<file path="config.mk">
export PLATFORM = ihp-sg13g2
export DESIGN_NAME = pipe_hazard_unit
export DESIGN_NICKNAME = d
export VERILOG_FILES = /design/src/rtl/pipe_hazard_unit.sv
export SDC_FILE = /design/constraint.sdc
export NUM_CORES = 1
export LEC_CHECK = 0
export ABC_AREA = 1
export ABC_CLOCK_PERIOD_IN_PS = 2000
export BUFFER_PORTS_ARGS = -buffer_cell sg13g2_buf_4
export CORE_MARGIN = 22
export CORE_UTILIZATION = 55
export DETAILED_ROUTE_END_ITERATION = 16
export GPL_ROUTABILITY_DRIVEN = 0
export GPL_TIMING_DRIVEN = 0
export HOLD_SLACK_MARGIN = 0.1
export PLACE_DENSITY = 0.91
export SYNTH_ARGS = -nofsm -noshare
export SYNTH_HDL_FRONTEND = slang
export SYNTH_SLANG_ARGS = --single-unit
</file>
<file path="constraint.sdc">
create_clock -name clk -period 2 [get_ports clk]
set_input_delay 0.2 -clock clk [delete_from_list [all_inputs] [get_ports clk]]
set_output_delay 0.2 -clock clk [all_outputs]
set_load 0.005 [all_outputs]
</file>
<file path="src/rtl/pipe_hazard_unit.sv">
// pipe_hazard_unit
// Hazard and forwarding controller for a five-stage (IF/ID/EX/MEM/WB) pipeline.
// Keeps a shadow copy of the EX/MEM/WB destination info and derives stalls,
// flushes and operand-forwarding selects from it.
//
// Ports
//   clk, reset             clock, asynchronous active-high reset
//   id_valid               ID stage holds a real instruction
//   id_rs1_addr/_used      ID source 1 address / source actually read
//   id_rs2_addr/_used      ID source 2 address / source actually read
//   id_rd_addr             ID destination register
//   id_rf_wen, id_is_load  ID writes the register file / value comes from memory
//   ex_jump_flag           EX instruction redirects the PC
//   stall                  hold PC and IF/ID (combinational)
//   flush_if_id            bubble IF/ID (combinational)
//   flush_id_ex            bubble ID/EX (combinational)
//   fwd_a_sel, fwd_b_sel   EX operand source: 0 ID/EX, 1 EX/MEM, 2 MEM/WB (registered)
//   id_wb_fwd_a/_b         ID must bypass the register file from the WB value (combinational)
//   stall_cnt, flush_cnt   saturating event counters (registered)
module pipe_hazard_unit #(
  parameter int unsigned REG_ADDR_W = 5,
  parameter bit          FWD_EN     = 1'b1,
  parameter int unsigned CNT_W      = 16
) (
  input  logic                  clk,
  input  logic                  reset,
  input  logic                  id_valid,
  input  logic [REG_ADDR_W-1:0] id_rs1_addr,
  input  logic [REG_ADDR_W-1:0] id_rs2_addr,
  input  logic                  id_rs1_used,
  input  logic                  id_rs2_used,
  input  logic [REG_ADDR_W-1:0] id_rd_addr,
  input  logic                  id_rf_wen,
  input  logic                  id_is_load,
  input  logic                  ex_jump_flag,
  output logic                  stall,
  output logic                  flush_if_id,
  output logic                  flush_id_ex,
  output logic [1:0]            fwd_a_sel,
  output logic [1:0]            fwd_b_sel,
  output logic                  id_wb_fwd_a,
  output logic                  id_wb_fwd_b,
  output logic [CNT_W-1:0]      stall_cnt,
  output logic [CNT_W-1:0]      flush_cnt
);

  localparam logic [CNT_W-1:0] CNT_MAX = '1;

  typedef struct packed {
    logic                  valid;
    logic [REG_ADDR_W-1:0] rd;
    logic                  rf_wen;
    logic                  is_load;
  } shadow_t;

  shadow_t ex_q, mem_q, wb_q;
  shadow_t id_entry;

  logic ex_hit_a, ex_hit_b, mem_hit_a, mem_hit_b;
  logic hazard, jump, issue;
  logic [1:0] sel_a_d, sel_b_d;

  // A shadow entry produces the value a source reads; x0 never produces.
  function automatic logic hit(input shadow_t e, input logic [REG_ADDR_W-1:0] addr,
                               input logic used);
    return e.valid && e.rf_wen && (e.rd != '0) && (e.rd == addr) && used;
  endfunction

  // Hazard detection, jump priority and forwarding-select decode.
  always_comb begin
    ex_hit_a    = hit(ex_q,  id_rs1_addr, id_rs1_used);
    ex_hit_b    = hit(ex_q,  id_rs2_addr, id_rs2_used);
    mem_hit_a   = hit(mem_q, id_rs1_addr, id_rs1_used);
    mem_hit_b   = hit(mem_q, id_rs2_addr, id_rs2_used);
    id_wb_fwd_a = hit(wb_q,  id_rs1_addr, id_rs1_used);
    id_wb_fwd_b = hit(wb_q,  id_rs2_addr, id_rs2_used);

    // Without forwarding every in-flight producer ahead of WB must drain.
    if (FWD_EN) hazard = id_valid && (ex_hit_a || ex_hit_b) && ex_q.is_load;
    else        hazard = id_valid && (ex_hit_a || ex_hit_b || mem_hit_a || mem_hit_b);

    // A jump squashes the stalled instruction anyway, so it overrides the stall.
    jump        = ex_jump_flag && ex_q.valid;
    stall       = hazard && !jump;
    flush_if_id = jump;
    flush_id_ex = hazard || jump;
    issue       = id_valid && !flush_id_ex;

    id_entry = '{valid: 1'b1, rd: id_rd_addr, rf_wen: id_rf_wen, is_load: id_is_load};

    // Youngest producer wins; a load in EX is never forwarded from EX/MEM.
    sel_a_d = 2'd0;
    sel_b_d = 2'd0;
    if (FWD_EN && issue) begin
      if (ex_hit_a && !ex_q.is_load) sel_a_d = 2'd1;
      else if (mem_hit_a)            sel_a_d = 2'd2;
      if (ex_hit_b && !ex_q.is_load) sel_b_d = 2'd1;
      else if (mem_hit_b)            sel_b_d = 2'd2;
    end
  end

  // Shadow pipeline, registered selects and saturating counters.
  always_ff @(posedge clk or posedge reset) begin
    if (reset) begin
      ex_q      <= '0;
      mem_q     <= '0;
      wb_q      <= '0;
      fwd_a_sel <= 2'd0;
      fwd_b_sel <= 2'd0;
      stall_cnt <= '0;
      flush_cnt <= '0;
    end else begin
      wb_q      <= mem_q;
      mem_q     <= ex_q;
      ex_q      <= issue ? id_entry : '0;
      fwd_a_sel <= sel_a_d;
      fwd_b_sel <= sel_b_d;
      if (stall && (stall_cnt != CNT_MAX))       stall_cnt <= stall_cnt + CNT_W'(1);
      if (flush_if_id && (flush_cnt != CNT_MAX)) flush_cnt <= flush_cnt + CNT_W'(1);
    end
  end

endmodule

</file>
# [Word level (Yosys, flattened, before mapping)]
# Cells that the tools add are included.
[word_totals] regBits=58 latchBits=0 mem_bits_rw=0 romBits=0 inputBits=23 out_inout_bits=41 wordCells=66 mem_count=0
[op_classes] addsub=2 mul=0 div_mod_pow=0 n_lt_le_gt_ge=0 n_eq_ne=8 shift=0 n_mux=7 n_bitwise=0 reduce_logical=35
[ops] operator="$add 16x1->16 const B" count=2
[ops] operator="$ne 16x16->1 const B" count=2
[ops] operator="$eq 5x5->1" count=6
[ops] operator="$logic_and 1x1->1" count=27
[ops] operator="$reduce_bool 5->1" count=3
[ops] operator="$mux 2" count=6
[ops] operator="$mux 8" count=1
[ops] operator="$logic_not 1->1" count=3
[ops] operator="$logic_or 1x1->1" count=2

# [Depth between registers and ports, before layout]
# Gate-level depths: netlist of the first run.
[depth] depth_word=11 mapped_depth=11 mapped_depth_nobuf=11

# [Worst setup path before layout of the first run]
# Ideal clock, no wire load.
[synth_path] path_type="register -> register" start="register flush_cnt[0]" end="register flush_cnt[9]" setup_time_ns=0.120 arrival_time_ns=1.444 t_required_ns=1.880 setup_slack_ns=0.437 stages_incl_launch_ff=12 path_buffers=2 synth_period_minus_slack_ns=1.563 cell_sequence="dfrbpq_1 > nand2_2 > nor3_2 > nand4_1 > nor3_2 > nand4_1 > nor3_2 > nand3_1 > buf_4 > buf_8 > nand3_1 > nand2_1"
[synth_between] elab_chain_cells=2 elab_cells_between_ends=3 cone_classes="add/sub (1); eq/ne (1); reduce/logical (1)"
[synth_rtl] item="start, declared" line="44" source="output logic [CNT_W-1:0] flush_cnt"
[synth_rtl] item="start signal, assigned" line="119" source="if (flush_if_id && (flush_cnt != CNT_MAX)) flush_cnt <= flush_cnt + CNT_W'(1);"
[synth_rtl] item="branches (longest 2 deep; another with $add 16x1->16)"
# Parallel ways; which one is timed is not known.
# A chain may end at the register's enable or synchronous reset.

# [Final worst setup path of the first run]
[layout_path] start="register stall_cnt[0]" end="register stall_cnt[1]"
[layout_between] elab_chain_cells=2 elab_cells_between_ends=3 cone_classes="add/sub (1); eq/ne (1); reduce/logical (1)"
[layout_rtl] item="start, declared" line="43" source="output logic [CNT_W-1:0] stall_cnt,"
[layout_rtl] item="start signal, assigned" line="118" source="if (stall && (stall_cnt != CNT_MAX)) stall_cnt <= stall_cnt + CNT_W'(1);"
[layout_rtl] item="branches (longest 2 deep; another with $add 16x1->16)"
# Parallel ways; which one is timed is not known.

==> run metrics, run 1 <==
routed length on Metal4 343 microns; post-route setup TNS 0 ps; startpoint types register; Metal3 routed WL 4.28 mm; largest net degree at the start of global routing 17; Slew HR 90.0%; DR iter-0 viols 196; Synth cell types 22; leading post-synthesis cells by cell area dfrbpq_1 (53%), nand2_1 (10%), nand3_1 (6.3%); most common cell in the netlist nand2_1; initial antenna violation count 0; reg-to-reg critical path endpoint stall_cnt[1]; FF+latch count, synth 58; full die area 20300 sq um; vias per inst 5.62; CTS root buf buf_4; Final Max Tran Viols 0; antenna-violating nets left 0; slowest stage delay, CP 230 ps; Synth area leader dfrbpq_1; IO Pins 64; Final nets 475; Final Skew 2.44 ps; TAP cells 0; synth cell count leaders nand2_1 (75), dfrbpq_1 (58), nand3_1 (37); Setup CP Type reg -> reg; status complete, but fails checks; worst setup path startpoint stall_cnt[0]; Hold Crit Start id_rs1_used; first-pass GRT wire length 16.4 mm; pwr dens 404 nW/um^2; DP HPWL 8.25 mm; Initial DRT Pass Iterations 4; Leak 0.196 uW; R2R setup slack 120 ps; die width 143 microns; top layer reached by signal wires Metal4; Post-Syn Instances 328; hold endpoint fwd_a_sel[1]; count of final setup violators 0; required time of the worst setup path 2210 ps; Clock Latency Late Sink 330 ps; clock sinks 58; CP max-delay cell dfrbpq_1; Net Count, Synth 351; WHS Path Cells 4; via count 2561; worst path cell trace nand2_2, nor3_1, nand4_1, nor3_2, nand4_1, nor3_2, nand3_1, buf_2, buf_2, buf_4, buf_2, nand3_1, nand2_1; Slew @ Worst Pin 250 ps; pins over their fanout limit 1; MaxCap Viol Count 0; CTS tree built; R2R cell count 13; synthesized area 5340 sq um; All-Layer GR Usage 7.41%; ANT cells 0; Initial Utilization 57.4%; Bufs and invs on worst path 4; layout cell share with drive strength beyond 1 23.5%; post-route cell area 7080 sq um; area grow syn2layout 32.6%; CP Capture Type register; DR DRC count 0; PortBufs 63; Core ar. 9300 sq um; fin crit share 94.0%; worst-path maximum fanout 8; drt wl/cell 23.2 microns; IR drop worst, VDD 3520 uV; violated checks fanout limit; CTS Buf Count 17; most used cell, CP buf_2; Die H 143 microns; Yosys top cell area share 53.2%; Fmax achieved 532 MHz; Data arrival, critical path 2090 ps; Rows 25; Tmin final 1880 ps; unrepaired setup endpoints after global routing no; wire length on Metal2 5.98 mm; Post-synth top flop dfrbpq_1; r2r startpoint stall_cnt[0]; Max clock buf depth 2; WHS 124 ps; CTS H-tree depth 4; Worst-path clk slew 30 ps; placed instance area 6380 sq um; syn_area_per_cell 16.3 sq um; vias in the first global route 2537; Finished Layout Cells 456; final hold vios 0; warnings from Yosys 1; placed insts 408; final WL 10.6 mm; grt total ovfl 0; Seq/Total Area, Yosys 53.2%; crit-path leading delay family simple AND/OR/NAND/NOR gates; Hold/Removal Path Class in -> reg
==> state kept, by name (all words and copies together) (netlist names) <==
signal	cells
stall_cnt	16
fwd_b_sel	2
ex_q	8
wb_q	7
fwd_a_sel	2
flush_cnt	16
mem_q	7
==> layout by cell type, fill, tap and decap left out, types with 11 or more instances in the layout <==
cell       n
nand2_1   75
buf_1     28
nor2b_1   17
nor2_1    21
nand3_1   37
buf_8     17
dfrbpq_1  56
inv_1     29
xor2_1    21
buf_4     67
nor3_1    11
xnor2_1   19
==> routing by layer <==
layer   vias to the layer above  track usage (%)
Metal2                     1123             20.6
Metal4                        0                0
Metal1                     1364                -
Metal5                        -                0
Metal3                       74             10.4
==> metrics by stage <==
stage,util (%),setup WS [ps],power (uW)
floorplan,-,437,1810
global placement,67.2,201,1910
detailed placement,68.6,-137,1920
CTS,75.0,2.81,2870
global route,76.1,3.41,2940
finish,76.1,119,2860
==> worst reg2reg max path: cells and delay by family (launching register included) <==
kind	cells	stage delay, ps
buffers and inverters	4	450
and+or+nand+nor	9	1090
DFF	1	230
==> worst max path at each step <==
| stage | endpoint | slack (ps) | depth (start not counted) |
|---|---|---|---|
| 2_1_floorplan | flush_cnt[9] | 440 | 11 |
| 3_3_place_gp | ex_q[0] | 200 | 2 |
| 5_1_grt | stall_cnt[0] | 3 | 13 |
| 4_1_cts | flush_cnt[12] | 3 | 14 |
| 6_report | stall_cnt[1] | 120 | 13 |
| 3_5_place_dp | flush_cnt[12] | -140 | 13 |
==> report_power, final <==
group	internal [uW]	switching, uW
clock network	610	324
registers	1650	45.7
logic	127	101
total	2390	471
==> cells by family after synthesis <==
group	share of synthesized area, %
buf+inv	4.28
compound gates	1.70
xor+xnor	10.9
simple gates	29.9
flops	53.2
==> cell type report <==
class / count / area, sq um
multi-input cells: 238 / 2270
clock buffers: 17 / 392
fillers: 388 / 2220
inverters: 25 / 140
repair buffers: 105 / 1310
clock inverters: 6 / 32.7
flip-flops and latches: 58 / 2840
plain buffers: 7 / 90.7
==> timing repair <==
| item | 4_1_cts | 5_1_grt |
|---|---|---|
| pin swaps | 6 | 10 |
| setup buffers | 5 | 12 |
| setup endpoints to repair | 25 | 25 |
| hold endpoints to repair | 9 | 0 |
| hold buffers | 8 | 0 |
| gates resized for setup | 3 | 8 |
Note: power is estimated with default switching activity, not from simulation.
==> run 2: changes to the inputs <==
--- a/config.mk
+++ b/config.mk
@@ -6,7 +6,7 @@
 export NUM_CORES = 1
 export LEC_CHECK = 0
 export ABC_AREA = 1
-export ABC_CLOCK_PERIOD_IN_PS = 2000
+export ABC_CLOCK_PERIOD_IN_PS = 2170
 export BUFFER_PORTS_ARGS = -buffer_cell sg13g2_buf_4
 export CORE_MARGIN = 22
 export CORE_UTILIZATION = 55
==> constraint.sdc (replaced) <==
create_clock -name clk -period 2.17 [get_ports clk]
set_input_delay 0.217 -clock clk [delete_from_list [all_inputs] [get_ports clk]]
set_output_delay 0.217 -clock clk [all_outputs]
set_load 0.005 [all_outputs]
==> run metrics, run 2 (synthesized netlist as in run 1, its figures left out) <==
Metal3 routed WL 4.27 mm (-0.23%); worst path cell trace nand2_2, nor3_1, nand4_1, buf_2, nor3_2, nand4_1, buf_2, nor3_2, nand3_1, buf_2, buf_1, buf_4, buf_1, nand3_1, nand2_1; sw frac 16.4% (-0.050 points); Data arrival, critical path 2250 ps (+160 ps); Slew @ Worst Pin 248 ps (-2.68 ps); Largest regs flush_cnt: 16 flops, stall_cnt: 16 flops, ex_q: 8 flops; CTS root buf buf_4; fill count 387 (-0.26%); via count 2516 (-1.8%); placed instance area 6380 sq um (unchanged); CTS H-tree depth 4 (unchanged); most used cell, CP buf_2; PortBufs 63 (unchanged); pins over their fanout limit 1 (unchanged); drt wl/cell 23.3 microns (+0.39%); pwr dens 374 nW/um^2 (-7.5%); antenna-violating nets left 0 (unchanged); Setup CP Type reg -> reg; Core ar. 9300 sq um (unchanged); Initial DRT Pass Iterations 4 (unchanged); Max clock buf depth 2 (unchanged); fin crit share 94.3% (+0.23 points); Most Used Layer, Global Route Metal2; required time of the worst setup path 2380 ps (+170 ps); Clock Latency Late Sink 320 ps (about the same); most frequent cells in the layout nand2_1 (75), buf_4 (67), dfrbpq_1 (57), nand3_1 (37), inv_1 (30); Final nets 471 (-0.84%); Fmax achieved 489 MHz (-8.1%); Final Max Tran Viols 0 (unchanged); DR iter-0 viols 146 (-26%); internal cell power 2200 uW (-7.9%); largest net degree at the start of global routing 17 (unchanged); worst-path maximum fanout 8 (unchanged); first-pass GRT wire length 16.3 mm (-0.57%); Hold/Removal Path Class in -> reg; Metal3 Usage GRT 10.3% (-0.088 points); DP HPWL 8.25 mm (unchanged); layout cell share with drive strength beyond 1 22.6% (-0.90 points); Reg power frac 59.3% (about the same); full die area 20300 sq um (unchanged); crit-path leading delay family simple AND/OR/NAND/NOR gates; Sw Pwr 432 uW (-8.3%); post-route cell area 7040 sq um (-0.54%); Initial Utilization 57.4% (unchanged); startpoint types register; TAP cells 0 (unchanged); Slew HR 90.1% (+0.11 points); ANT cells 0 (unchanged); Worst-path clk slew 30 ps (about the same); violated checks fanout limit; clock share of power 32.7% (about the same); DR DRC count 0 (unchanged); commonest non-fill, non-tap cell in the layout nand2_1; Final Skew 3.65 ps (+1.21 ps); Bufs and invs on worst path 6 (+2); CP max-delay cell dfrbpq_1; count of final setup violators 0 (unchanged); die width 143 microns (unchanged); Rows 25 (unchanged); part of the power in combinational logic 8.0% (about the same); Die H 143 microns (unchanged); IR drop worst, VDD 3250 uV (-7.6%); IO Pins 64 (unchanged); clock sinks 58 (unchanged); vias per inst 5.57 (-0.89%); final WL 10.5 mm (-0.49%); unrepaired setup endpoints after global routing no; routed length on Metal4 310 microns (-9.6%); slowest stage delay, CP 230 ps (about the same); CTS tree built; grt total ovfl 0 (unchanged); area grow syn2layout 31.9%; Finished Core Util 75.7% (-0.41 points); vias in the first global route 2522 (-0.59%); CTS Buf Count 17 (unchanged); initial antenna violation count 0 (unchanged); status complete, but fails checks; post-route setup TNS 0 ps (unchanged); Design Power 2630 uW (-8.0%); Metal4 GRT Util 0% (unchanged); MaxCap Viol Count 0 (unchanged); All-Layer GR Usage 7.38% (-0.030 points); final hold vios 0 (unchanged); wire length on Metal2 5.97 mm (-0.15%); CP Capture Type register; routing usage on Metal2 20.5% (-0.024 points); Tmin final 2050 ps (+165 ps); Leak 0.198 uW (+1.0%)
## run 2: changes by cell type in the layout (fill, tap and decap cells not counted)
cell,change
dfrbpq_1,+1
buf_1,-1
inv_1,+1
buf_2,-3
dfrbpq_2,-1
inv_2,-1
## run 2: per-stage QoR
stage | instances | setup slack [ps] | hold slack (ps)
2_1_floorplan | 328 | 607 | 193
3_3_place_gp | 391 | 354 | 196
3_5_place_dp | 408 | 32.6 | 199
4_1_cts | 441 | 44.6 | 132
5_1_grt | 452 | 1.16 | 138
6_report | 452 | 124 | 146
## run 2: repair_timing
item / in CTS / in global routing
hold endpoints to repair: 9 / 0
endpoints found under the setup margin: 1 / 25
pin swaps: 2 / 6
hold buffers: 8 / 0
resized for setup: 0 / 4
setup buffers: 2 / 11
## run 2: area by class of cell
class	count	area, sq um	share of cell area, %
multi-input combinational	238	2270	32.3
inverter	25	138	1.96
timing repair buffer	101	1270	18.1
sequential	58	2840	40.4
buffer	7	90.7	1.29
clock buffer	17	392	5.57
clock inverter	6	32.7	0.464
## run 2: metal layers
layer	vias up	share of wire, %
Metal5	-	0
Metal1	1357	-
Metal2	1099	57
Metal4	0	2.9
Metal3	60	40
## run 2: worst min-delay path, cell delays in order
cell and delay, ps:
buf_4 60, nand3_1 50, nor4_1 50, nor2b_1 60
## run 2: power groups by stage
stage	Clock [uW]	Sequential, uW	Combinational (uW)
detailed placement	0	1570	202
floorplan	0	1560	101
finish	860	1560	210
global route	911	1560	231
global placement	0	1570	189
CTS	874	1560	211
## run 2: final timing paths
path / start / endpoint / slack [ps] / cells after the start
worst max register to register: stall_cnt[1] / stall_cnt[0] / 120 / 15
worst max-delay path: stall_cnt[1] / stall_cnt[0] / 120 / 15
min in group asynchronous: reset / flush_cnt[7] / 350 / 3
max in group asynchronous: reset / ex_q[3] / 1270 / 5
worst min register to register: mem_q[7] / wb_q[7] / 210 / 0
worst min-delay path: id_rs1_used / fwd_a_sel[1] / 150 / 4
==> run 3: changes to the inputs <==
--- a/config.mk
+++ b/config.mk
@@ -8,6 +8,7 @@
 export ABC_AREA = 1
 export ABC_CLOCK_PERIOD_IN_PS = 2170
 export BUFFER_PORTS_ARGS = -buffer_cell sg13g2_buf_4
+export CORE_ASPECT_RATIO = 1.1
 export CORE_MARGIN = 22
 export CORE_UTILIZATION = 55
 export DETAILED_ROUTE_END_ITERATION = 16
==> run metrics, run 3 (synthesized netlist as in run 1, its figures left out) <==
Final WS setup 153 ps (+28.4 ps); worst-path maximum fanout 8 (unchanged); Fmax achieved 496 MHz (+1.4%); Clock Latency Late Sink 330 ps (about the same); placed insts 410 (+0.49%); TAP cells 0 (unchanged); Bufs and invs on worst path 4 (-2); crit-path leading delay family simple AND/OR/NAND/NOR gates; CTS tree built; DP HPWL 8.44 mm (+2.3%); area grow syn2layout 31.8% (about the same); Tmin final 2020 ps (-28.4 ps); Initial DRT Pass Iterations 4 (unchanged); vias per inst 5.80 (+4.2%); required time of the worst setup path 2380 ps (about the same); Finished Layout Cells 451 (-0.22%); R2R setup slack 150 ps (+30 ps); full die area 20300 sq um (about the same); Core ar. 9550 sq um (+2.7%); unrepaired setup endpoints after global routing yes; Leak 0.212 uW (+7.0%); IO Pins 64 (unchanged); vias in the first global route 2596 (+2.9%); Data arrival, critical path 2230 ps (-20 ps); Setup CP Type reg -> reg; final hold vios 0 (unchanged); status complete, but fails checks; routing usage on Metal2 22.1% (+1.6 points); fill count 422 (+9.0%); startpoint types register; Final Skew 3.77 ps (+0.123 ps); Final nets 470 (-0.21%); layout cell share with drive strength beyond 1 22.6% (+0.050 points); pins over their fanout limit 1 (unchanged); Rows 27 (+8.0%); pre-CTS WS -77.0 ps (-110 ps); most used cell, CP nor3_2; antenna-violating nets left 0 (unchanged); pwr dens 376 nW/um^2 (+0.54%); ANT cells 0 (unchanged); Initial Utilization 55.9% (-1.5 points); MaxCap Viol Count 0 (unchanged); Metal4 GRT Util 0.512% (+0.51 points); initial antenna violation count 0 (unchanged); largest net degree at the start of global routing 17 (unchanged); CP Capture Type register; CTS root buf buf_4; count of final setup violators 0 (unchanged); IR drop worst, VDD 2970 uV (-8.7%); DR iter-0 viols 175 (+20%); Largest regs flush_cnt: 16 flops, stall_cnt: 16 flops, ex_q: 8 flops; fin crit share 93.0% (-1.3 points); CTS H-tree depth 4 (unchanged); first-pass GRT wire length 17.3 mm (+6.0%); die width 138 microns (-3.2%); Metal3 Usage GRT 10.1% (-0.21 points); DR DRC count 0 (unchanged); worst path cell trace nand2_2, nor3_2, nand4_1, nor3_2, nand4_1, nor3_2, nand3_1, buf_2, buf_2, buf_4, buf_1, nand3_1, nand2_1; via count 2615 (+3.9%); Hold/Removal Path Class in -> reg; grt total ovfl 0 (unchanged); final WL 11.0 mm (+4.6%); drt wl/cell 24.5 microns (+4.8%); commonest non-fill, non-tap cell in the layout nand2_1; CP max-delay cell dfrbpq_1; WHS 138 ps (-8.07 ps); clock sinks 58 (unchanged); Worst-path clk slew 30 ps (about the same); Final Max Tran Viols 0 (unchanged); PortBufs 63 (unchanged); Most Used Layer, Global Route Metal2; Max clock buf depth 2 (unchanged); All-Layer GR Usage 7.75% (+0.38 points); CTS Buf Count 17 (unchanged); most frequent cells in the layout nand2_1 (75), buf_4 (67), dfrbpq_1 (58), nand3_1 (37), inv_1 (30); Slew HR 90.6% (+0.52 points); slowest stage delay, CP 250 ps (+20 ps); violated checks fanout limit; Slew @ Worst Pin 235 ps (-13.0 ps); Die H 147 microns (+3.4%)
-- run 3: tightest hold or removal path: cells and delay by family --
| kind | cells | cell delay [ps] |
|---|---|---|
| and+or+nand+nor | 3 | 150 |
| buffers and inverters | 1 | 60 |
-- run 3: layer usage --
layer | share of wire [%] | wire length [microns] | up-vias
Metal3 | 38 | 4210 | 84
Metal1 | - | - | 1355
Metal4 | 5.1 | 561 | 0
Metal5 | 0 | 0 | -
Metal2 | 57 | 6270 | 1176
-- run 3: area by class of cell --
cell class / count / area, sq um / share of cell area, %
inverter: 25 / 138 / 1.96
timing repair buffer: 100 / 1260 / 18.0
buffer: 7 / 90.7 / 1.29
clock inverter: 6 / 32.7 / 0.464
sequential: 58 / 2840 / 40.4
clock buffer: 17 / 392 / 5.57
multi-input combinational: 238 / 2280 / 32.4
-- run 3: repair_timing --
| item | in CTS | in global routing |
|---|---|---|
| gates resized for setup | 0 | 6 |
| hold endpoints to repair | 8 | 0 |
| hold buffers | 8 | 0 |
| pin swaps | 4 | 5 |
| setup endpoints to repair | 23 | 24 |
| setup buffers | 5 | 5 |
-- run 3: worst paths after layout --
| path | startpoint | endpoint | cells after the start |
|---|---|---|---|
| max | stall_cnt[0] | stall_cnt[3] | 13 |
| min | id_rs1_used | fwd_a_sel[1] | 4 |
| max reg2reg | stall_cnt[0] | stall_cnt[3] | 13 |
| min reg2reg | mem_q[7] | wb_q[7] | 0 |
| max in group asynchronous | reset | wb_q[5] | 5 |
| min in group asynchronous | reset | mem_q[7] | 3 |
-- run 3: per-stage QoR --
stage	TNS [ps]	instance area, sq um	utilization [%]	total power, uW
after detailed placement	-689	6390	66.9	1770
after CTS	0	6980	73.1	2660
final	0	7040	73.7	2640
after global routing	-21.8	7040	73.7	2730
after floorplan	0	5340	-	1660
after global placement	0	6250	65.5	1760
-- run 3: where the power goes --
group / total, uW / switching [uW] / internal [uW]
logic: 211 / 93.8 / 117
registers: 1560 / 40.1 / 1520
clock network: 874 / 311 / 563
